This design was run with modified .lib files in place of the original ASAP7 PDK's. Gate delays, capacitances and power were changed (see the excerpt below), so these are not the results of the original ASAP7. The PDK's .lef, .gds and wire RC files are unchanged.

File: src/rtl/entry_pwd_check_pkg.sv
// entry_pwd_check_pkg: shared state encodings and default sizing for the entry password check.
package entry_pwd_check_pkg;
    localparam int N_SLOTS     = 8;
    localparam int DIGIT_W     = 4;
    localparam int PWD_DIGITS  = 4;
    localparam int MAX_TRIES   = 3;
    localparam int LOCK_CYCLES = 16;
    localparam int TIMEOUT     = 64;
    typedef enum logic [1:0] {
        S_IDLE,
        S_GET_PWD,
        S_CHECK,
        S_LOCKOUT
    } state_t;
endpackage

File: src/rtl/entry_pwd_check_pwd_store.sv
// entry_pwd_check_pwd_store: per-flat password words with reset-cleared programmed bits.
module entry_pwd_check_pwd_store #(
    parameter int N     = 8,
    parameter int PWD_W = 16
) (
    input  logic             clk,
    input  logic             rst,
    input  logic             we,
    input  logic [N:0]       wflat,
    input  logic [PWD_W-1:0] wpwd,
    input  logic [N:0]       rflat,
    output logic [PWD_W-1:0] rd_pwd,
    output logic             rd_prog
);
    logic [PWD_W-1:0] r_pwd [N];
    logic [N-1:0]     r_prog;
    // Words carry no reset; only the programmed bits gate whether a word is trusted.
    always_ff @(posedge clk)
        for (int i = 0; i < N; i++)
            if (we && wflat == (N+1)'(i + 1))
                r_pwd[i] <= wpwd;
    always_ff @(posedge clk or posedge rst)
        if (rst)
            r_prog <= '0;
        else
            for (int i = 0; i < N; i++)
                if (we && wflat == (N+1)'(i + 1))
                    r_prog[i] <= 1'b1;
    always_comb begin
        rd_pwd  = '0;
        rd_prog = 1'b0;
        for (int i = 0; i < N; i++)
            if (rflat == (N+1)'(i + 1)) begin
                rd_pwd  = r_pwd[i];
                rd_prog = r_prog[i];
            end
    end
endmodule

File: src/rtl/entry_pwd_check.sv
// entry_pwd_check: serial keypad password check per flat with retry limit, lockout and entry timeout.
module entry_pwd_check
    import entry_pwd_check_pkg::*;
#(
    parameter int N           = N_SLOTS,
    parameter int PWD_DIGITS  = entry_pwd_check_pkg::PWD_DIGITS,
    parameter int MAX_TRIES   = entry_pwd_check_pkg::MAX_TRIES,
    parameter int LOCK_CYCLES = entry_pwd_check_pkg::LOCK_CYCLES,
    parameter int TIMEOUT     = entry_pwd_check_pkg::TIMEOUT
) (
    input  logic                          clk,
    input  logic                          rst,
    input  logic                          flat_valid,
    input  logic [N:0]                    flat_in,
    input  logic                          key_valid,
    input  logic [DIGIT_W-1:0]            key_digit,
    input  logic                          key_enter,
    input  logic                          cfg_we,
    input  logic [N:0]                    cfg_flat,
    input  logic [DIGIT_W*PWD_DIGITS-1:0] cfg_pwd,
    output logic                          out_valid,
    output logic                          pwd_flag,
    output logic [N:0]                    flat_number,
    output logic                          bad_attempt,
    output logic                          bad_flat,
    output logic                          locked,
    output logic                          ready
);
    localparam int PWD_W  = DIGIT_W * PWD_DIGITS;
    localparam int DCNT_W = $clog2(PWD_DIGITS + 2);
    localparam int TRY_W  = $clog2(MAX_TRIES + 1);
    localparam int TMR_W  = $clog2(TIMEOUT + 1);
    localparam int LCK_W  = $clog2(LOCK_CYCLES + 1);

    state_t             r_state;
    logic [N:0]         r_flat;
    logic [PWD_W-1:0]   r_shift;
    logic [DCNT_W-1:0]  r_dcnt;
    logic [TRY_W-1:0]   r_tries;
    logic [TMR_W-1:0]   r_timer;
    logic [LCK_W-1:0]   r_lock_cnt;
    logic [PWD_W-1:0]   w_rd_pwd;
    logic               w_rd_prog;
    logic               w_flat_ok;
    logic               w_digit_ok;
    logic               w_match;
    logic               w_last_try;

    entry_pwd_check_pwd_store #(.N(N), .PWD_W(PWD_W)) u_store (
        .clk     (clk),
        .rst     (rst),
        .we      (cfg_we),
        .wflat   (cfg_flat),
        .wpwd    (cfg_pwd),
        .rflat   (r_flat),
        .rd_pwd  (w_rd_pwd),
        .rd_prog (w_rd_prog)
    );

    assign w_flat_ok  = flat_in != '0 && flat_in <= (N+1)'(N);
    assign w_digit_ok = key_digit <= DIGIT_W'(9);
    // Digit count saturates past PWD_DIGITS so over-long entries can never match.
    assign w_match    = w_rd_prog && r_dcnt == DCNT_W'(PWD_DIGITS) && r_shift == w_rd_pwd;
    assign w_last_try = r_tries == TRY_W'(MAX_TRIES - 1);

    always_ff @(posedge clk or posedge rst)
        if (rst) begin
            r_state     <= S_IDLE;
            r_flat      <= '0;
            r_shift     <= '0;
            r_dcnt      <= '0;
            r_tries     <= '0;
            r_timer     <= '0;
            r_lock_cnt  <= '0;
            out_valid   <= 1'b0;
            pwd_flag    <= 1'b0;
            flat_number <= '0;
            bad_attempt <= 1'b0;
            bad_flat    <= 1'b0;
            locked      <= 1'b0;
            ready       <= 1'b1;
        end else begin
            out_valid   <= 1'b0;
            bad_attempt <= 1'b0;
            bad_flat    <= 1'b0;
            case (r_state)
                S_IDLE:
                    if (flat_valid) begin
                        if (w_flat_ok) begin
                            r_flat  <= flat_in;
                            r_shift <= '0;
                            r_dcnt  <= '0;
                            r_tries <= '0;
                            r_timer <= '0;
                            ready   <= 1'b0;
                            r_state <= S_GET_PWD;
                        end else
                            bad_flat <= 1'b1;
                    end
                S_GET_PWD:
                    if (key_enter)
                        r_state <= S_CHECK;
                    else if (key_valid && w_digit_ok) begin
                        r_shift <= {r_shift[PWD_W-DIGIT_W-1:0], key_digit};
                        r_dcnt  <= r_dcnt == DCNT_W'(PWD_DIGITS + 1) ? r_dcnt : r_dcnt + DCNT_W'(1);
                        r_timer <= '0;
                    end else if (r_timer == TMR_W'(TIMEOUT - 1)) begin
                        ready   <= 1'b1;
                        r_state <= S_IDLE;
                    end else
                        r_timer <= r_timer + TMR_W'(1);
                S_CHECK:
                    if (w_match) begin
                        out_valid   <= 1'b1;
                        pwd_flag    <= 1'b1;
                        flat_number <= r_flat;
                        ready       <= 1'b1;
                        r_state     <= S_IDLE;
                    end else if (w_last_try) begin
                        out_valid   <= 1'b1;
                        pwd_flag    <= 1'b0;
                        flat_number <= r_flat;
                        locked      <= 1'b1;
                        r_lock_cnt  <= '0;
                        r_state     <= S_LOCKOUT;
                    end else begin
                        bad_attempt <= 1'b1;
                        r_tries     <= r_tries + TRY_W'(1);
                        r_shift     <= '0;
                        r_dcnt      <= '0;
                        r_timer     <= '0;
                        r_state     <= S_GET_PWD;
                    end
                S_LOCKOUT:
                    if (r_lock_cnt == LCK_W'(LOCK_CYCLES - 1)) begin
                        locked  <= 1'b0;
                        ready   <= 1'b1;
                        r_state <= S_IDLE;
                    end else
                        r_lock_cnt <= r_lock_cnt + LCK_W'(1);
                default:
                    r_state <= S_IDLE;
            endcase
        end
endmodule

File: config.mk
export PLATFORM = asap7
export DESIGN_NAME = entry_pwd_check
export DESIGN_NICKNAME = d
export VERILOG_FILES = /design/src/rtl/entry_pwd_check_pkg.sv /design/src/rtl/entry_pwd_check_pwd_store.sv /design/src/rtl/entry_pwd_check.sv
export SDC_FILE = /design/constraint.sdc
export NUM_CORES = 1
export LEC_CHECK = 0
export ABC_AREA = 1
export BC_NLDM_LIB_FILES = /design/modified/asap7sc7p5t_AO_RVT_FF_nldm_211120.lib /design/modified/asap7sc7p5t_INVBUF_RVT_FF_nldm_220122.lib /design/modified/asap7sc7p5t_OA_RVT_FF_nldm_211120.lib /design/modified/asap7sc7p5t_SIMPLE_RVT_FF_nldm_211120.lib /design/modified/asap7sc7p5t_SEQ_RVT_FF_nldm_220123.lib
export BUFFER_PORTS_ARGS = -buffer_cell BUFx2_ASAP7_75t_R
export CORE_UTILIZATION = 45
export CORNER = BC
export CTS_CLUSTER_DIAMETER = 30
export DETAILED_ROUTE_END_ITERATION = 8
export MAX_ROUTING_LAYER = M5
export PLACE_DENSITY_LB_ADDON = 0.3
export SLEW_MARGIN = 20
export SYNTH_ARGS = -nofsm -noshare
export SYNTH_HDL_FRONTEND = slang
export SYNTH_HIERARCHICAL = 1
export SYNTH_MINIMUM_KEEP_SIZE = 0
export SYNTH_SLANG_ARGS = --single-unit
export TNS_END_PERCENT = 20
File: constraint.sdc
# times in ps, capacitances in fF
create_clock -name clk -period 230 [get_ports clk]
set_input_delay 46 -clock clk [delete_from_list [all_inputs] [get_ports clk]]
set_output_delay 46 -clock clk [all_outputs]
set_load 10 [all_outputs]
File: asap7_excerpts/config.mk
# Excerpt of asap7/config.mk
# A value set with ?= is a default, which the design's own settings replace.
export DONT_USE_CELLS          = *x1p*_ASAP7* *xp*_ASAP7*
export DONT_USE_CELLS          += SDF* ICG*
export IO_PLACER_H             ?= M4
export IO_PLACER_V             ?= M5
export MIN_ROUTING_LAYER       ?= M2
export MIN_CLK_ROUTING_LAYER   ?= M4
export MAX_ROUTING_LAYER       ?= M7
File: asap7_excerpts/tech.lef
# Excerpt of asap7/lef/asap7_tech_1x_201209.lef
LAYER M2
  TYPE ROUTING ;
  DIRECTION HORIZONTAL ;
  WIDTH 0.018 ;
  PITCH 0.045 0.036 ;
END M2
LAYER M3
  TYPE ROUTING ;
  DIRECTION VERTICAL ;
  PITCH 0.036 ;
  WIDTH 0.018 ;
END M3
LAYER M4
  TYPE ROUTING ;
  DIRECTION HORIZONTAL ;
  PITCH 0.048 ;
  WIDTH 0.024 ;
END M4
LAYER M5
  TYPE ROUTING ;
  DIRECTION VERTICAL ;
  PITCH 0.048 ;
  WIDTH 0.024 ;
END M5
LAYER M6
  TYPE ROUTING ;
  DIRECTION HORIZONTAL ;
  PITCH 0.064 ;
  WIDTH 0.032 ;
END M6
LAYER M7
  TYPE ROUTING ;
  DIRECTION VERTICAL ;
  PITCH 0.064 ;
  WIDTH 0.032 ;
  TYPE ROUTING ;
  DIRECTION VERTICAL ;
END M7
# Excerpt of asap7/lef/asap7sc7p5t_28_R_1x_220121a.lef
SITE asap7sc7p5t
  CLASS CORE ;
  SIZE 0.054 BY 0.270 ;
END asap7sc7p5t
File: asap7_excerpts/setRC.tcl
# Excerpt of asap7/setRC.tcl
# kohm/um and fF/um, for estimates until the routed wires are extracted.
set_layer_rc -layer M2 -resistance 4.62311E-02 -capacitance 1.84542E-01
set_layer_rc -layer M3 -resistance 3.63251E-02 -capacitance 1.53955E-01
set_layer_rc -layer M4 -resistance 2.03083E-02 -capacitance 1.89434E-01
set_layer_rc -layer M5 -resistance 1.93005E-02 -capacitance 1.71593E-01
set_layer_rc -layer M6 -resistance 1.18619E-02 -capacitance 1.76146E-01
set_layer_rc -layer M7 -resistance 1.25311E-02 -capacitance 1.47030E-01
set_wire_rc -signal -resistance 3.23151E-02 -capacitance 1.73323E-01
set_wire_rc -clock -resistance 5.13971E-02 -capacitance 1.44549E-01
File: asap7_excerpts/modified/cells.lib
/* Modified .lib (not the original ASAP7 values) */
/* Excerpt of the modified library that the flow read. It holds, for a selection of cell families,
   the type with the most instances after synthesis of the first run. It also covers part of the
   worst setup path after synthesis of the first run. Some of that path's arcs have their delay
   table, with only the index points near the path's slews and loads. Where several tables fit an
   arc's edges, the slowest sets its delay; tables that set no delay on this path are left out.
   Further tables are examples, with their first few index points only. All files have the units and
   conditions of the first. Everything else is left out. */
/* /design/modified/asap7sc7p5t_AO_RVT_FF_nldm_211120.lib (modified) */
library (asap7sc7p5t_AO_RVT_FF_nldm_211120) {
  delay_model : table_lookup;
  capacitive_load_unit (1,ff);
  leakage_power_unit : "1pW";
  time_unit : "1ps";
  voltage_unit : "1V";
  nom_voltage : 0.77;
  lu_table_template (delay_template_7x7_x1) {
    variable_1 : input_net_transition;
    variable_2 : total_output_net_capacitance;
  }
  cell (AOI22x1_ASAP7_75t_R) {
    area : 0.1458;
    leakage_power () {
      value : 141.108;
    }
    pin (Y) {
      direction : output;
      function : "(!A1 * !B1) + (!A1 * !B2) + (!A2 * !B1) + (!A2 * !B2)";
      timing () {
        related_pin : "A1";
        timing_sense : negative_unate;
        timing_type : combinational;
        cell_rise (delay_template_7x7_x1) {
          index_1 ("5, 10");
          index_2 ("0.72, 1.44, 2.88");
          values ( \
            "6.07662, 7.36678, 9.85986", \
            "7.1164, 8.40031, 10.9332" \
          );
        }
      }
    }
    pin (A1) {
      direction : input;
      capacitance : 1.33079;
    }
    pin (A2) {
      direction : input;
      capacitance : 1.48181;
    }
    pin (B1) {
      direction : input;
      capacitance : 1.22454;
    }
    pin (B2) {
      direction : input;
      capacitance : 1.3859;
    }
  }
}
/* /design/modified/asap7sc7p5t_INVBUF_RVT_FF_nldm_220122.lib (modified) */
library (asap7sc7p5t_INVBUF_RVT_FF_nldm_211120) {
  lu_table_template (delay_template_7x7_x1) {
    variable_1 : input_net_transition;
    variable_2 : total_output_net_capacitance;
  }
  cell (BUFx12f_ASAP7_75t_R) {
    area : 0.26244;
    pin (Y) {
      direction : output;
      function : "A";
      timing () {
        related_pin : "A";
        timing_sense : positive_unate;
        timing_type : combinational;
        cell_rise (delay_template_7x7_x1) {
          index_1 ("10, 20, 40, 80");
          index_2 ("11.52, 23.04");
          values ( \
            "9.99596, 12.116", \
            "11.6523, 13.7813", \
            "13.9235, 16.0884", \
            "16.8912, 19.0863" \
          );
        }
      }
    }
    pin (A) {
      direction : input;
      capacitance : 3.04405;
    }
  }
  cell (BUFx2_ASAP7_75t_R) {
    area : 0.0729;
    leakage_power () {
      value : 113.942;
    }
    pin (Y) {
      direction : output;
      function : "A";
    }
    pin (A) {
      direction : input;
      capacitance : 0.675139;
    }
  }
  cell (INVx1_ASAP7_75t_R) {
    area : 0.04374;
    leakage_power () {
      value : 26.093;
    }
    pin (Y) {
      direction : output;
      function : "!A";
      timing () {
        related_pin : "A";
        timing_sense : negative_unate;
        timing_type : combinational;
        cell_rise (delay_template_7x7_x1) {
          index_1 ("5, 10");
          index_2 ("2.88, 5.76");
          values ( \
            "8.86027, 14.984", \
            "10.1964, 16.3521" \
          );
        }
      }
    }
    pin (A) {
      direction : input;
      capacitance : 0.793111;
    }
  }
}
/* /design/modified/asap7sc7p5t_OA_RVT_FF_nldm_211120.lib (modified) */
library (asap7sc7p5t_OA_RVT_FF_nldm_211120) {
  lu_table_template (delay_template_7x7_x1) {
    variable_1 : input_net_transition;
    variable_2 : total_output_net_capacitance;
  }
  power_lut_template (power_template_7x7_x1) {
    variable_1 : input_transition_time;
    variable_2 : total_output_net_capacitance;
  }
  cell (OAI21x1_ASAP7_75t_R) {
    area : 0.11664;
    leakage_power () {
      value : 81.5014;
    }
    pin (Y) {
      direction : output;
      function : "(!A1 * !A2) + (!B)";
      timing () {
        related_pin : "B";
        timing_sense : negative_unate;
        timing_type : combinational;
        when : "(!A1 * A2)";
        cell_rise (delay_template_7x7_x1) {
          index_1 ("5, 10, 20");
          index_2 ("0.72, 1.44");
          values ( \
            "2.39311, 2.9384", \
            "3.05829, 3.75108", \
            "3.97988, 4.92218" \
          );
        }
      }
      internal_power () {
        related_pin : "B";
        when : "(!A1 * A2)";
        rise_power (power_template_7x7_x1) {
          index_1 ("5, 10");
          index_2 ("0.72, 1.44");
          values ( \
            "0.546964, 0.55754", \
            "0.534293, 0.540675" \
          );
        }
      }
    }
    pin (A1) {
      direction : input;
      capacitance : 1.33835;
    }
    pin (A2) {
      direction : input;
      capacitance : 1.16523;
    }
    pin (B) {
      direction : input;
      capacitance : 1.4892;
    }
  }
}
/* /design/modified/asap7sc7p5t_SIMPLE_RVT_FF_nldm_211120.lib (modified) */
library (asap7sc7p5t_SIMPLE_RVT_FF_nldm_250407) {
  lu_table_template (delay_template_7x7) {
    variable_1 : input_net_transition;
    variable_2 : total_output_net_capacitance;
  }
  power_lut_template (power_template_7x7) {
    variable_1 : input_transition_time;
    variable_2 : total_output_net_capacitance;
  }
  cell (AND2x2_ASAP7_75t_R) {
    area : 0.08748;
    cell_leakage_power : 64.8865;
    leakage_power () {
      value : 64.8865;
    }
    pin (Y) {
      direction : output;
      function : "(A * B)";
      timing () {
        related_pin : "A";
        timing_sense : positive_unate;
        timing_type : combinational;
        cell_rise (delay_template_7x7) {
          index_1 ("5, 10, 20");
          index_2 ("1.44, 2.88");
          values ( \
            "8.35609, 9.7869", \
            "8.91383, 10.3433", \
            "9.90922, 11.3462" \
          );
        }
      }
    }
    pin (A) {
      direction : input;
      capacitance : 0.610769;
    }
    pin (B) {
      direction : input;
      capacitance : 0.623172;
    }
  }
  cell (NAND2x1_ASAP7_75t_R) {
    area : 0.08748;
    cell_leakage_power : 53.3066;
    leakage_power () {
      value : 53.3066;
    }
    pin (Y) {
      direction : output;
      function : "(!A) + (!B)";
      internal_power () {
        related_pin : "B";
        rise_power (power_template_7x7) {
          index_1 ("5, 10, 20");
          index_2 ("0.72, 1.44, 2.88");
          values ( \
            "0.303021, 0.3313, 0.357174", \
            "0.276373, 0.300908, 0.329445", \
            "0.266952, 0.28163, 0.301321" \
          );
        }
      }
    }
    pin (A) {
      direction : input;
      capacitance : 0.873974;
    }
    pin (B) {
      direction : input;
      capacitance : 0.875246;
    }
  }
  cell (NAND2x2_ASAP7_75t_R) {
    area : 0.1458;
    pin (Y) {
      direction : output;
      function : "(!A) + (!B)";
      timing () {
        related_pin : "B";
        timing_sense : negative_unate;
        timing_type : combinational;
        cell_fall (delay_template_7x7) {
          index_1 ("5, 10, 20");
          index_2 ("1.44, 2.88");
          values ( \
            "4.41648, 5.72965", \
            "5.38627, 6.95959", \
            "6.51429, 8.59163" \
          );
        }
      }
    }
    pin (A) {
      direction : input;
      capacitance : 1.70026;
    }
    pin (B) {
      direction : input;
      capacitance : 1.79963;
    }
  }
  cell (NOR2x1_ASAP7_75t_R) {
    area : 0.08748;
    cell_leakage_power : 39.9094;
    leakage_power () {
      value : 39.9094;
    }
    pin (Y) {
      direction : output;
      function : "(!A * !B)";
    }
    pin (A) {
      direction : input;
      capacitance : 0.936918;
    }
    pin (B) {
      direction : input;
      capacitance : 0.949603;
    }
  }
  cell (NOR2x2_ASAP7_75t_R) {
    area : 0.1458;
    pin (Y) {
      direction : output;
      function : "(!A * !B)";
      timing () {
        related_pin : "A";
        timing_sense : negative_unate;
        timing_type : combinational;
        cell_fall (delay_template_7x7) {
          index_1 ("20, 40");
          index_2 ("1.44, 2.88, 5.76");
          values ( \
            "8.67964, 10.5462, 13.6792", \
            "11.1598, 13.6149, 17.68" \
          );
        }
      }
    }
    pin (A) {
      direction : input;
      capacitance : 1.81315;
    }
    pin (B) {
      direction : input;
      capacitance : 1.91486;
    }
  }
  cell (OR2x2_ASAP7_75t_R) {
    area : 0.08748;
    cell_leakage_power : 114.275;
    leakage_power () {
      value : 114.275;
    }
    pin (Y) {
      direction : output;
      function : "(A) + (B)";
      timing () {
        related_pin : "A";
        timing_sense : positive_unate;
        timing_type : combinational;
        cell_rise (delay_template_7x7) {
          index_1 ("5, 10");
          index_2 ("1.44, 2.88, 5.76");
          values ( \
            "9.2844, 10.8154, 13.5142", \
            "10.2989, 11.8258, 14.5297" \
          );
        }
      }
    }
    pin (A) {
      direction : input;
      capacitance : 0.700425;
    }
    pin (B) {
      direction : input;
      capacitance : 0.697891;
    }
  }
  cell (TIEHIx1_ASAP7_75t_R) {
    area : 0.04374;
    cell_leakage_power : 1.00322;
    leakage_power () {
      value : 1.00322;
    }
    pin (H) {
      direction : output;
      function : "1";
    }
  }
  cell (XOR2x1_ASAP7_75t_R) {
    area : 0.17496;
    cell_leakage_power : 125.573;
    leakage_power () {
      value : 125.573;
    }
    pin (Y) {
      direction : output;
      function : "(A * !B) + (!A * B)";
    }
    pin (A) {
      direction : input;
      capacitance : 1.47939;
    }
    pin (B) {
      direction : input;
      capacitance : 1.47632;
    }
  }
  cell (XOR2x2_ASAP7_75t_R) {
    area : 0.16038;
    pin (Y) {
      direction : output;
      function : "(A * !B) + (!A * B)";
      timing () {
        related_pin : "B";
        timing_sense : non_unate;
        timing_type : combinational;
        cell_rise (delay_template_7x7) {
          index_1 ("5, 10, 20");
          index_2 ("1.44, 2.88, 5.76");
          values ( \
            "23.0436, 25.5833, 29.9293", \
            "24.6303, 27.1773, 31.5123", \
            "27.5017, 30.0464, 34.3837" \
          );
        }
      }
    }
    pin (A) {
      direction : input;
      capacitance : 0.866369;
    }
    pin (B) {
      direction : input;
      capacitance : 0.941114;
    }
  }
}
/* /design/modified/asap7sc7p5t_SEQ_RVT_FF_nldm_220123.lib (modified) */
library (asap7sc7p5t_SEQ_RVT_FF_nldm_220123) {
  lu_table_template (delay_template_7x7) {
    variable_1 : input_net_transition;
    variable_2 : total_output_net_capacitance;
  }
  power_lut_template (passive_power_template_7x1) {
    variable_1 : input_transition_time;
  }
  cell (DFFASRHQNx1_ASAP7_75t_R) {
    area : 0.37908;
    pin (QN) {
      direction : output;
      function : "IQN";
      timing () {
        related_pin : "CLK";
        timing_sense : non_unate;
        timing_type : rising_edge;
        cell_fall (delay_template_7x7) {
          index_1 ("5, 10, 20");
          index_2 ("0.72, 1.44");
          values ( \
            "19.3569, 21.4336", \
            "20.1689, 22.2483", \
            "21.6541, 23.7302" \
          );
        }
      }
    }
    pin (CLK) {
      direction : input;
      capacitance : 0.603782;
    }
    pin (D) {
      direction : input;
      capacitance : 0.748115;
    }
    pin (RESETN) {
      direction : input;
      capacitance : 0.963491;
    }
    pin (SETN) {
      direction : input;
      capacitance : 1.39735;
    }
    ff (IQN,IQNN) {
      clear : "!SETN";
      clocked_on : "CLK";
      next_state : "!D";
      preset : "!RESETN";
    }
  }
  cell (DFFHQNx1_ASAP7_75t_R) {
    area : 0.2916;
    leakage_power () {
      value : 111.517;
    }
    pin (QN) {
      direction : output;
      function : "IQN";
    }
    pin (CLK) {
      direction : input;
      capacitance : 0.626412;
      internal_power () {
        when : "(!D * !QN)";
        fall_power (passive_power_template_7x1) {
          index_1 ("5, 10, 20");
          values ( \
            "0.503657, 0.499592, 0.495973" \
          );
        }
      }
    }
    pin (D) {
      direction : input;
      capacitance : 0.74562;
    }
    ff (IQN,IQNN) {
      clocked_on : "CLK";
      next_state : "!D";
    }
  }
}
The following results are with the modified .lib, not the original.
# Yosys cells after proc, flatten, opt, wreduce, memory -nomap -nowiden
# Memory sizes are Yosys's and may differ from the RTL's.
# Index checks and enable logic that the tools add are counted.
# Widths: inputs -> output; s select.
# op_classes
multipliers	0
n_eq_ne	41
add_sub_neg	4
reduce_logical	35
order_cmp	2
muxes	119
shift	0
bitwise_logic	0
div	0
# ops
operator	count
$mux 16	21
$reduce_or 16->1	7
$eq 9x3->1 const B	8
$mux 1	52
$mux 7	7
$pmux 16 s3	1
$mux 3	14
$eq 9x2->1 const B	4
$ne 2x2->1 const B	13
$mux 2	12
$pmux 7 s3	1
$reduce_and 7->1	3
$eq 9x1->1 const B	2
$eq 9x4->1 const B	2
$mux 9	2
$eq 16x16->1	1
$mux 5	3
$logic_and 1x1->1	12
$pmux 5 s2	1
$reduce_and 5->1	2
$le 9x4->1 const B	1
$ne 3x3->1 const B	3
$pmux 3 s3	1
$reduce_bool 9->1	1
other kinds (21)	27
# totals
word_cells	224
mem_bits_rw	128
latch_bits	0
out_inout_bits	15
inputBits	44
reg_bits	67
romBits	0
n_memories	1
# memory_table
memory	depth	width	read_ports	rd_clocked_by_memory_dff	write_ports	line	source
u_store.r_pwd	8	16	8	0	1	entry_pwd_check_pwd_store.sv:15	logic [PWD_W-1:0] r_pwd [N];

# Longest topological paths before layout
# Gate-level depths: netlist of the first run.
# logic_depth
depth_word	13
depth_mapped	20
ltp_nobuf	18

# Modules after synthesis
# Netlist of the first run, hierarchy kept.
# modules_own_cells
mod	seq_area_each_um2	instances	area_per_inst_um2	cells_per_inst
entry_pwd_check_pwd_store	40.357	1	96.243	765
entry_pwd_check	22.366	1	56.672	421

# Least setup slack after synthesis of the first run
# No wires, ideal clock.
# synth_path
path_kind	register to register
startpoint	register r_flat[6]
endpoint	register r_timer[2]
setup_time_ps	7.8
path_slack_ps	12.0
arrival_time_ps	210.2
required_time_ps	222.2
stages_incl_launch_ff	19
synth_period_minus_slack_ps	218.0
path_buffers	2
cell_sequence	DFFASRHQNx1 > INVx1 > NOR2x2 > AND2x4 > AND2x4 > NAND2x2 > BUFx12f > OAI21x1 > OAI21x1 > AND3x2 > NAND2x2 > XOR2x2 > AND2x2 > AND4x1 > NAND2x1 > OAI21x1 > BUFx4f > OAI21x1 > OAI21x1
# synth_between
elab_chain_cells	13
word_cells_on_any_way	29
classes_between	eq/ne: 10; mux: 16; reduce/logical: 3
# synth_lines
item	line	source
from (decl)	entry_pwd_check.sv:36	logic [N:0] r_flat;
from (signal assigned)	entry_pwd_check.sv:90	r_flat <= flat_in;
$eq 9x1->1	entry_pwd_check_pwd_store.sv:33	if (rflat == (N+1)'(i + 1)) begin
$mux 16 (7 in a row)	entry_pwd_check_pwd_store.sv:33	
$mux 16 *	entry_pwd_check_pwd_store.sv:33	
net w_rd_pwd[1]	entry_pwd_check.sv:42	logic [PWD_W-1:0] w_rd_pwd;
$eq 16x16->1 *	entry_pwd_check.sv:63	assign w_match = w_rd_prog && r_dcnt == DCNT_W'(PWD_DIGITS) && r_shift == w_rd_pwd;
$logic_and 1x1->1 *	entry_pwd_check.sv:63	
$ne 2x2->1 (no source line) *	--	
$reduce_and 7->1 (no source line) *	--	
to (signal assigned)	entry_pwd_check.sv:111	r_timer <= r_timer + TMR_W'(1);
to (decl)	entry_pwd_check.sv:40	logic [TMR_W-1:0] r_timer;
# The timed path passes the listed nets; every way through them passes the cells marked *.
# A chain may end at the register's enable or synchronous reset.

# Worst setup path after layout of the first run
# layout_path
startpoint	register r_flat[3]
endpoint	register r_shift[5]
# layout_between
elab_chain_cells	13
word_cells_on_any_way	29
classes_between	eq/ne: 10; mux: 16; reduce/logical: 3
# layout_lines
item	line	source
$eq 9x1->1	entry_pwd_check_pwd_store.sv:33	
$mux 16 (7 in a row)	entry_pwd_check_pwd_store.sv:33	
$mux 16 *	entry_pwd_check_pwd_store.sv:33	
net w_rd_pwd[3]	entry_pwd_check.sv:42	
$eq 16x16->1 *	entry_pwd_check.sv:63	
$logic_and 1x1->1 *	entry_pwd_check.sv:63	
$ne 2x2->1 (no source line) *	--	
$reduce_and 7->1 (no source line) *	--	
to (signal assigned)	entry_pwd_check.sv:104	r_shift <= {r_shift[PWD_W-DIGIT_W-1:0], key_digit};
to (decl)	entry_pwd_check.sv:37	logic [PWD_W-1:0] r_shift;
# Marked as above.

# Cells and area after synthesis of the first run, for the excerpt's cell types
# synth_cells_by_type
cell_type	count	area_um2
NAND2x1	211	18.458
INVx1	192	8.398
OAI21x1	147	17.146
DFFHQNx1	128	37.325
DFFASRHQNx1	67	25.398
AND2x2	48	4.199
AOI22x1	33	4.811
NOR2x1	33	2.887
BUFx2	30	2.187
NAND2x2	14	2.041
OR2x2	12	1.050
NOR2x2	6	0.875
XOR2x1	5	0.875
XOR2x2	4	0.642
TIEHIx1	2	0.087
BUFx12f	1	0.262
other types (26)	253	26.273
all cells	1186	152.915

# Cell delays on the worst setup path before layout of the first run
# No wires, ideal clock.
# synth_path_start
path_kind	register to register
launch_clock_arrival_ps	0.0
# synth_arcs
cell_type	pins	edges	in_slew_ps	output_load_fF	cell_delay_ps	t_out_ps
DFFASRHQNx1	CLK->QN	rise->fall	0.0	0.79	18.8	18.8
INVx1	A->Y	fall->rise	7.9	3.86	11.7	30.5
NOR2x2	A->Y	rise->fall	20.0	1.19	8.4	38.8
AND2x4	A->Y	fall->fall	8.6	8.56	11.2	50.0
AND2x4	A->Y	fall->fall	8.0	3.60	9.0	59.0
NAND2x2	B->Y	fall->rise	4.6	13.46	19.2	78.2
BUFx12f	A->Y	rise->rise	39.3	14.89	14.5	92.7
OAI21x1	B->Y	rise->fall	8.7	1.17	4.5	97.2
OAI21x1	A2->Y	fall->rise	5.5	0.71	4.1	101.3
AND3x2	A->Y	rise->rise	5.4	1.80	11.7	113.0
NAND2x2	B->Y	rise->fall	6.5	0.94	4.2	117.2
XOR2x2	B->Y	fall->rise	5.1	1.97	24.0	141.2
AND2x2	A->Y	rise->rise	10.3	0.66	8.2	149.4
AND4x1	B->Y	rise->rise	3.5	0.87	11.8	161.2
NAND2x1	A->Y	rise->fall	6.5	2.33	7.9	169.1
OAI21x1	A2->Y	fall->rise	11.2	9.53	16.8	185.9
BUFx4f	A->Y	rise->rise	32.0	11.64	16.6	202.5
OAI21x1	A2->Y	rise->fall	13.8	1.49	4.9	207.4
OAI21x1	B->Y	fall->rise	7.5	0.75	2.8	210.2
# synth_path_end
arrival_time_ps	210.2
required_time_ps	222.2
path_slack_ps	12.0

The following results are with the modified .lib, not the original.
==> results of run 1 <==
-- worst paths after layout --
check                                  to  slack (ps)  cells after the start
min in group asynchronous      r_shift[7]          15                      2
max in group asynchronous           ready         137                      3
min reg2reg                flat_number[5]          20                      1
min                              bad_flat          10                      2
max reg2reg                    r_shift[5]           9                     16
max                            r_shift[5]           9                     16
-- metal layers --
layer	part of all wire, %	vias to the layer above	global-route usage (%)
M1	-	3921	-
M4	7.4	40	2.199
M5	1.5	0	1.752
M3	48	421	16.78
M2	43	5431	21.64
M7	0	-	-
M6	0	0	-
-- power groups by stage --
| stage | registers (mW) | logic [mW] | clock network (mW) |
|---|---|---|---|
| 6_report | 0.834 | 0.470 | 1.12 |
| 5_1_grt | 0.836 | 0.492 | 1.17 |
| 2_1_floorplan | 0.854 | 0.394 | 0 |
| 3_5_place_dp | 0.858 | 0.468 | 0 |
| 3_3_place_gp | 0.858 | 0.465 | 0 |
| 4_1_cts | 0.836 | 0.470 | 1.13 |
-- cell usage after synthesis --
cell / count / area share [%]
AND2x2: 48 / 2.7
AND2x4: 5 / 0.48
AND3x1: 35 / 2.0
AND3x2: 8 / 0.53
AND3x4: 2 / 0.27
AND4x1: 2 / 0.13
AND4x2: 1 / 0.076
AND5x1: 2 / 0.15
AO21x1: 13 / 0.74
AOI21x1: 9 / 0.69
AOI22x1: 33 / 3.1
BUFx12f: 1 / 0.17
BUFx2: 30 / 1.4
BUFx3: 12 / 0.69
BUFx4f: 4 / 0.31
BUFx6f: 2 / 0.19
DFFASRHQNx1: 67 / 17
DFFHQNx1: 128 / 24
INVx1: 192 / 5.5
INVx2: 8 / 0.31
INVx3: 3 / 0.14
INVx4: 1 / 0.057
NAND2x1: 211 / 12
NAND2x2: 14 / 1.3
NAND3x1: 3 / 0.31
NAND3x2: 1 / 0.19
NOR2x1: 33 / 1.9
NOR2x2: 6 / 0.57
NOR3x1: 1 / 0.10
OA21x2: 120 / 8.0
OA22x2: 4 / 0.38
OA31x2: 1 / 0.14
OAI21x1: 147 / 11
OAI22x1: 3 / 0.29
OR2x2: 12 / 0.69
OR3x1: 1 / 0.057
OR4x1: 6 / 0.40
OR5x1: 4 / 0.31
TIEHIx1: 2 / 0.057
XNOR2x1: 2 / 0.23
XOR2x1: 5 / 0.57
XOR2x2: 4 / 0.42
-- registers in the layout (all words and copies together), names as in the netlist, 2 cells and up --
name	cells
u_store/r_prog	8
r_dcnt	3
r_timer	7
r_tries	2
flat_number	9
r_state	2
r_flat	9
u_store/r_pwd	128
r_lock_cnt	5
r_shift	16
-- cell families after synthesis --
family	after synthesis	share of synthesized area (%)
buf+inv	253	8.781
flops	195	41.02
compound gates	330	24.61
xor+xnor	11	1.220
simple gates	395	24.31
other cells	2	0.05721
-- cell type report --
| cell class | count | area (sq um) | share of cell area (%) |
|---|---|---|---|
| Inverter | 204 | 9.171 | 5.434 |
| Sequential cell | 195 | 62.72 | 37.16 |
| Clock buffer | 21 | 4.389 | 2.600 |
| Tap cell | 134 | 3.907 | 2.315 |
| Timing Repair Buffer | 78 | 6.678 | 3.956 |
| Multi-Input combinational cell | 736 | 76.68 | 45.43 |
| Tie cell | 67 | 2.931 | 1.736 |
| Clock inverter | 11 | 2.304 | 1.365 |
-- per-stage QoR --
step	hold slack, ps	utilization [%]
floorplan	19.40	-
global placement	20.04	48.80
detailed placement	20.16	48.80
CTS	7.558	50.82
global route	6.450	50.82
finish	10.42	50.82
==> results.md, run 1 <==
- Status: finished, final reports clean
- DR iter-0 viols: approximately 170
- Most used cell, CP: OAI21x1
- Reg2Reg Launch Point: r_flat[3]
- Lkg Pwr: 96.21 nW
- Vias in the first global route: 8,942
- Fraction of layout cells with a size suffix above 1: between 20% and 30%
- GRT Residual Overflow: 0
- CTS Hold Bufs: 0
- Pwr/cell area: between 10,000 and 15,000 mW/mm^2
- Routed wl M4: approximately 210 um
- Total die area: 417.5 sq um
- Syn-to-layout area delta: 10.37%
- Clock latency on the worst-skew pair: roughly 47 ps
- Worst Setup SP: r_flat[3]
- CTS tree: built
- Clock power frac: between 40% and 50%
- Die Span X: about 20 um
- Slew @ Worst Pin: 127.0 ps
- Syn Area/Cell: 0.1289 sq um
- CTS buffer count: 17
- Diode count: 0
- First drt pass iteration count: 4
- Filler cells: around 1.7k
- Cell variety after synth: between 40 and 50
- M3 WL post-DR: about 1.4 mm
- Kind of critical path: reg -> reg
- Total wire length: ~2.9 mm
- Post-route cell area: between 150 and 200 sq um
- First-pass GRT wire length: around 4.6 mm
- DRT M2 WL: 1.240 mm
- Post-cts resize count: 0
- Unrepaired setup endpoints after global routing: false
- Non-Filler Instances: ~1.4k
- Sw Share: 38.66%
- Buffers & Inverters on Critical Path: 3
- Cell-internal power: 1.489 mW
- Final setup margin: ~9.3 ps
- Peak supply drop: just over 6 mV
- Core area: 332.1 sq um
- Final period util: 95.94%
- Seq pwr share: about a third
- IO buf count: 58
- Post-CTS Setup Inserts: 0
- Row count: 67
- Placed Area: around 160 sq um
- Dpl ws: 17.26 ps
- Clk root buf: BUFx4
- Crit-path cells: INVx1, NOR2x2, NAND3x2, BUFx6f, OAI21x1, OAI21x1, AND3x1, NAND2x1, XOR2x1, AND3x1, AND2x2, AND3x4, AOI21x1, NAND2x2, BUFx6f, OAI21x1
- Cell area after synthesis: around 150 sq um
- Largest net degree at the start of global routing: 54
- Vias/cell: 6.786
- H-tree depth: 4
- # DRC: 0
- Worst hold-check path type: in -> reg
- Avg WL per Cell: 1.973 um
- Period minus WS final: between 200 and 250 ps
- Synthesis Warnings: 33
- Crit path max-delay family: simple AND/OR/NAND/NOR gates
- Max Fanout on Critical Path: 17
- Final net count: roughly 1.3k
- Clk slew on worst S/H paths: roughly 11 ps
- Count of final hold-check violations: 0
- Global Route Usage Sum: a little under an eighth
- Max Slew Vio Count: 0
- Comb pwr share: 19.3%
- I/O Pins: 59
- Dpl hpwl: 1.952 mm
- Worst path arrival time: about 260 ps
- Most frequent cells in the layout: NAND2x1 (211), INVx1 (192), OAI21x1 (147)
- Sw Pwr: 0.9388 mW
- Sequential area share after synthesis: between 40% and 50%
- Clock skew: 6.282 ps
- Total Power: 2.428 mW
- Register bit total from synthesis: around 200
- Post-synthesis cell count: roughly 1.2k
- Commonest non-fill, non-tap cell in the layout: NAND2x1
- Die H: just over 20 um
- Hold Crit Start: flat_valid
- Max-capacitance violation count: 0
- Required @ worst endpoint: approximately 270 ps
- Placed cells: ~1.4k
- Slowest stage delay, CP: 23 ps
- FMAX: 4532 MHz
- Sink Count: about 200
- CTS max path bufs: 2
- Critical Path Sink Type: register
- Relative slew margins: between 60% and 70%
- Via count: approximately 10k
- Fin Setup TNS: 0 ps
- # setup viols final: 0
- Nature of the critical path startpoint: register
- ANT nets after route: 0
- Slowest stage cell, crit path: DFFASRHQNx1
- Placer Congestion: 0.6105
- Initial core utilization: between 40% and 50%
Power figures use the tool's default switching activity.
==> run 2: changes to the inputs <==
CORE_UTILIZATION = 55   (was 45)
SLEW_MARGIN = 0   (was 20)
The following results are with the modified .lib, not the original.
==> results.md, run 2 (same netlist as run 1, synthesis figures left out) <==
- Status: finished, final reports clean
- Clock skew: 4.816 ps (-1.466 ps)
- Worst Setup SP: r_flat[4]
- Clock power frac: 45.7% (-0.6 points)
- Vias in the first global route: 9,162 (+2.5%)
- Row count: 61 (-9.0%)
- Final setup margin: 3.309 ps (-6.031 ps)
- FMAX: 4411 MHz (-2.7%)
- Post-CTS Setup Inserts: 0 (unchanged)
- I/O Pins: 59 (unchanged)
- Finished Core Util: 61.46% (+11 points)
- Clk slew on worst S/H paths: 14 ps (+3 ps)
- Fraction of layout cells with a size suffix above 1: 26.93% (+0.40 points)
- Final net count: 1,342 (-0.074%)
- Pwr/cell area: 14,220 mW/mm^2 (-1.2%)
- Max Slew Vio Count: 0 (unchanged)
- Total die area: 348.7 sq um (-16%)
- Seq pwr share: 34.9% (+0.5 points)
- Seq. cell area: 62.72 sq um (unchanged)
- RR Endpoint: r_shift[0]
- Crit path max-delay family: simple AND/OR/NAND/NOR gates
- Placer Congestion: 0.6190 (+1.4%)
- Period minus WS final: 226.7 ps (+6.031 ps)
- Total wire length: 2.781 mm (-2.5%)
- Count of final hold-check violations: 0 (unchanged)
- Slew @ Worst Pin: 101.4 ps (-25.57 ps)
- Die Span X: 18.67 um (-8.6%)
- Relative slew margins: 68.30% (+8.0 points)
- CTS tree: built
- Largest register by flop count: u_store/r_pwd
- Final period util: 98.56% (+2.6 points)
- Global Route Usage Sum: 13.29% (+2.0 points)
- Most frequent cells in the layout: NAND2x1 (211), INVx1 (186), OAI21x1 (147)
- Cell-internal power: 1.413 mW (-5.1%)
- Largest net degree at the start of global routing: 41 (-24%)
- Initial core utilization: 55.82% (+9.8 points)
- Commonest non-fill, non-tap cell in the layout: NAND2x1
- CTS buffer count: 17 (unchanged)
- Avg WL per Cell: 1.941 um (-1.6%)
- Vias/cell: 6.907 (+1.8%)
- Peak supply drop: 8.193 mV (+36%)
- R2R Setup Slk: 3 ps (-6 ps)
- Slowest stage delay, CP: 23 ps (about the same)
- Crit-path cells: INVx2, NOR2x1, AND2x4, AND2x4, NAND2x2, BUFx6f, OAI21x1, OAI21x1, AND3x1, NAND2x1, NAND2x2, OA21x2, AND2x2, AND2x2, AND3x1, NAND2x1, OAI21x1, BUFx10, OAI21x1, OAI21x1
- Worst hold-check path type: in -> reg
- GRT Residual Overflow: 0 (unchanged)
- Max Fanout on Critical Path: 26 (+9)
- Filler cells: 1,475 (-14%)
- Multi-input logic area: 76.68 sq um (unchanged)
- Total stage count of the critical path: 20 (+4)
- Post-cts resize count: 0 (unchanged)
- CTS Hold Bufs: 0 (unchanged)
- Via count: 9,898 (+0.87%)
- DR iter-0 viols: 250 (+44%)
- Die H: 18.67 um (-8.6%)
- Max reg flops: 128 (unchanged)
- Sw Pwr: 0.9799 mW (+4.4%)
- Kind of critical path: reg -> reg
- Sink Count: 195 (unchanged)
- Clk root buf: BUFx4
- Worst path arrival time: 262 ps (+5 ps)
- # setup viols final: 0 (unchanged)
- Reg2Reg Launch Point: r_flat[4]
- ANT nets after route: 0 (unchanged)
- Core area: 273.9 sq um (-18%)
- Slowest stage cell, crit path: DFFASRHQNx1
- H-tree depth: 4 (unchanged)
- Clock latency on the worst-skew pair: 46 ps (about the same)
- Syn-to-layout area delta: 10.10%
- Critical Path Sink Type: register
- IO buf count: 58 (unchanged)
- Lkg Pwr: 95.11 nW (-1.1%)
- Setup crit end: r_shift[0]
- First-pass GRT wire length: 4.561 mm (-0.48%)
- First drt pass iteration count: 4 (unchanged)
- Dpl hpwl: 1.920 mm (-1.6%)
- Max-capacitance violation count: 0 (unchanged)
- Worst Reg-to-Reg Cells: 20 (+4)
- Sw Share: 40.94% (+2.3 points)
- Buffers & Inverters on Critical Path: 3 (unchanged)
- Most used cell, CP: OAI21x1
- Required @ worst endpoint: 265 ps (about the same)
- Largest registers: u_store/r_pwd (128), r_shift (16)
- Dpl ws: 13.36 ps (-3.905 ps)
- Nature of the critical path startpoint: register
- Comb pwr share: 19.4% (about the same)
- Diode count: 0 (unchanged)
- CTS max path bufs: 2 (unchanged)
- # DRC: 0 (unchanged)
## run 2: changes by cell type in the layout (fill, tap and decap cells not counted), sizes merged
cell / previous run / this run
BUF: 99 / 94
CKINVDC: 5 / 8
INV: 210 / 211
## run 2: layout make-up
| type | count | area share [%] |
|---|---|---|
| multi-input cells | 736 | 45.54 |
| flip-flops and latches | 195 | 37.26 |
| inverters | 204 | 5.499 |
| repair buffers | 77 | 3.845 |
| well taps | 122 | 2.113 |
| clock buffers | 17 | 2.001 |
| clock inverters | 15 | 2.001 |
| tie cells | 67 | 1.741 |
## run 2: power groups by stage
stage,Clock (mW),Sequential [mW],Combinational (mW)
after floorplan,0,0.854,0.394
after global placement,0,0.858,0.459
after detailed placement,0,0.858,0.463
after CTS,1.10,0.836,0.464
after global routing,1.13,0.837,0.487
final,1.09,0.836,0.465
## run 2: worst min-delay path by stage
| stage | slack [ps] | cells past startpoint | startpoint | endpoint |
|---|---|---|---|---|
| after detailed placement | 20 | 1 | flat_number[1] | flat_number[1] |
| after global placement | 20 | 1 | flat_number[0] | flat_number[0] |
| after floorplan | 19 | 1 | flat_number[5] | flat_number[5] |
| after global routing | 3 | 2 | flat_valid | bad_flat |
| after CTS | 7 | 2 | flat_valid | bad_flat |
| final | 8 | 2 | flat_valid | bad_flat |
## run 2: layer usage
| layer | track usage (%) | vias to the layer above | wire length (um) | part of all wire (%) |
|---|---|---|---|---|
| M5 | 1.897 | 0 | 37 | 1.3 |
| M4 | 2.446 | 37 | 230 | 8.3 |
| M6 | - | 0 | 0 | 0 |
| M7 | - | - | 0 | 0 |
| M3 | 20.49 | 438 | 1374 | 49 |
| M2 | 24.93 | 5504 | 1138 | 41 |
| M1 | - | 3919 | - | - |
## run 2: per-stage QoR
stage / instance area, sq um / power, mW / hold WS (ps) / std cells / TNS (ps)
3_5_place_dp: 161.5 / 1.320 / 20.14 / 1401 / 0
6_report: 168.4 / 2.393 / 8.084 / 1433 / 0
2_1_floorplan: 155.8 / 1.248 / 19.40 / 1251 / 0
4_1_cts: 168.2 / 2.400 / 6.805 / 1433 / 0
5_1_grt: 168.4 / 2.458 / 3.039 / 1433 / -2.287
3_3_place_gp: 161.5 / 1.317 / 19.99 / 1401 / 0
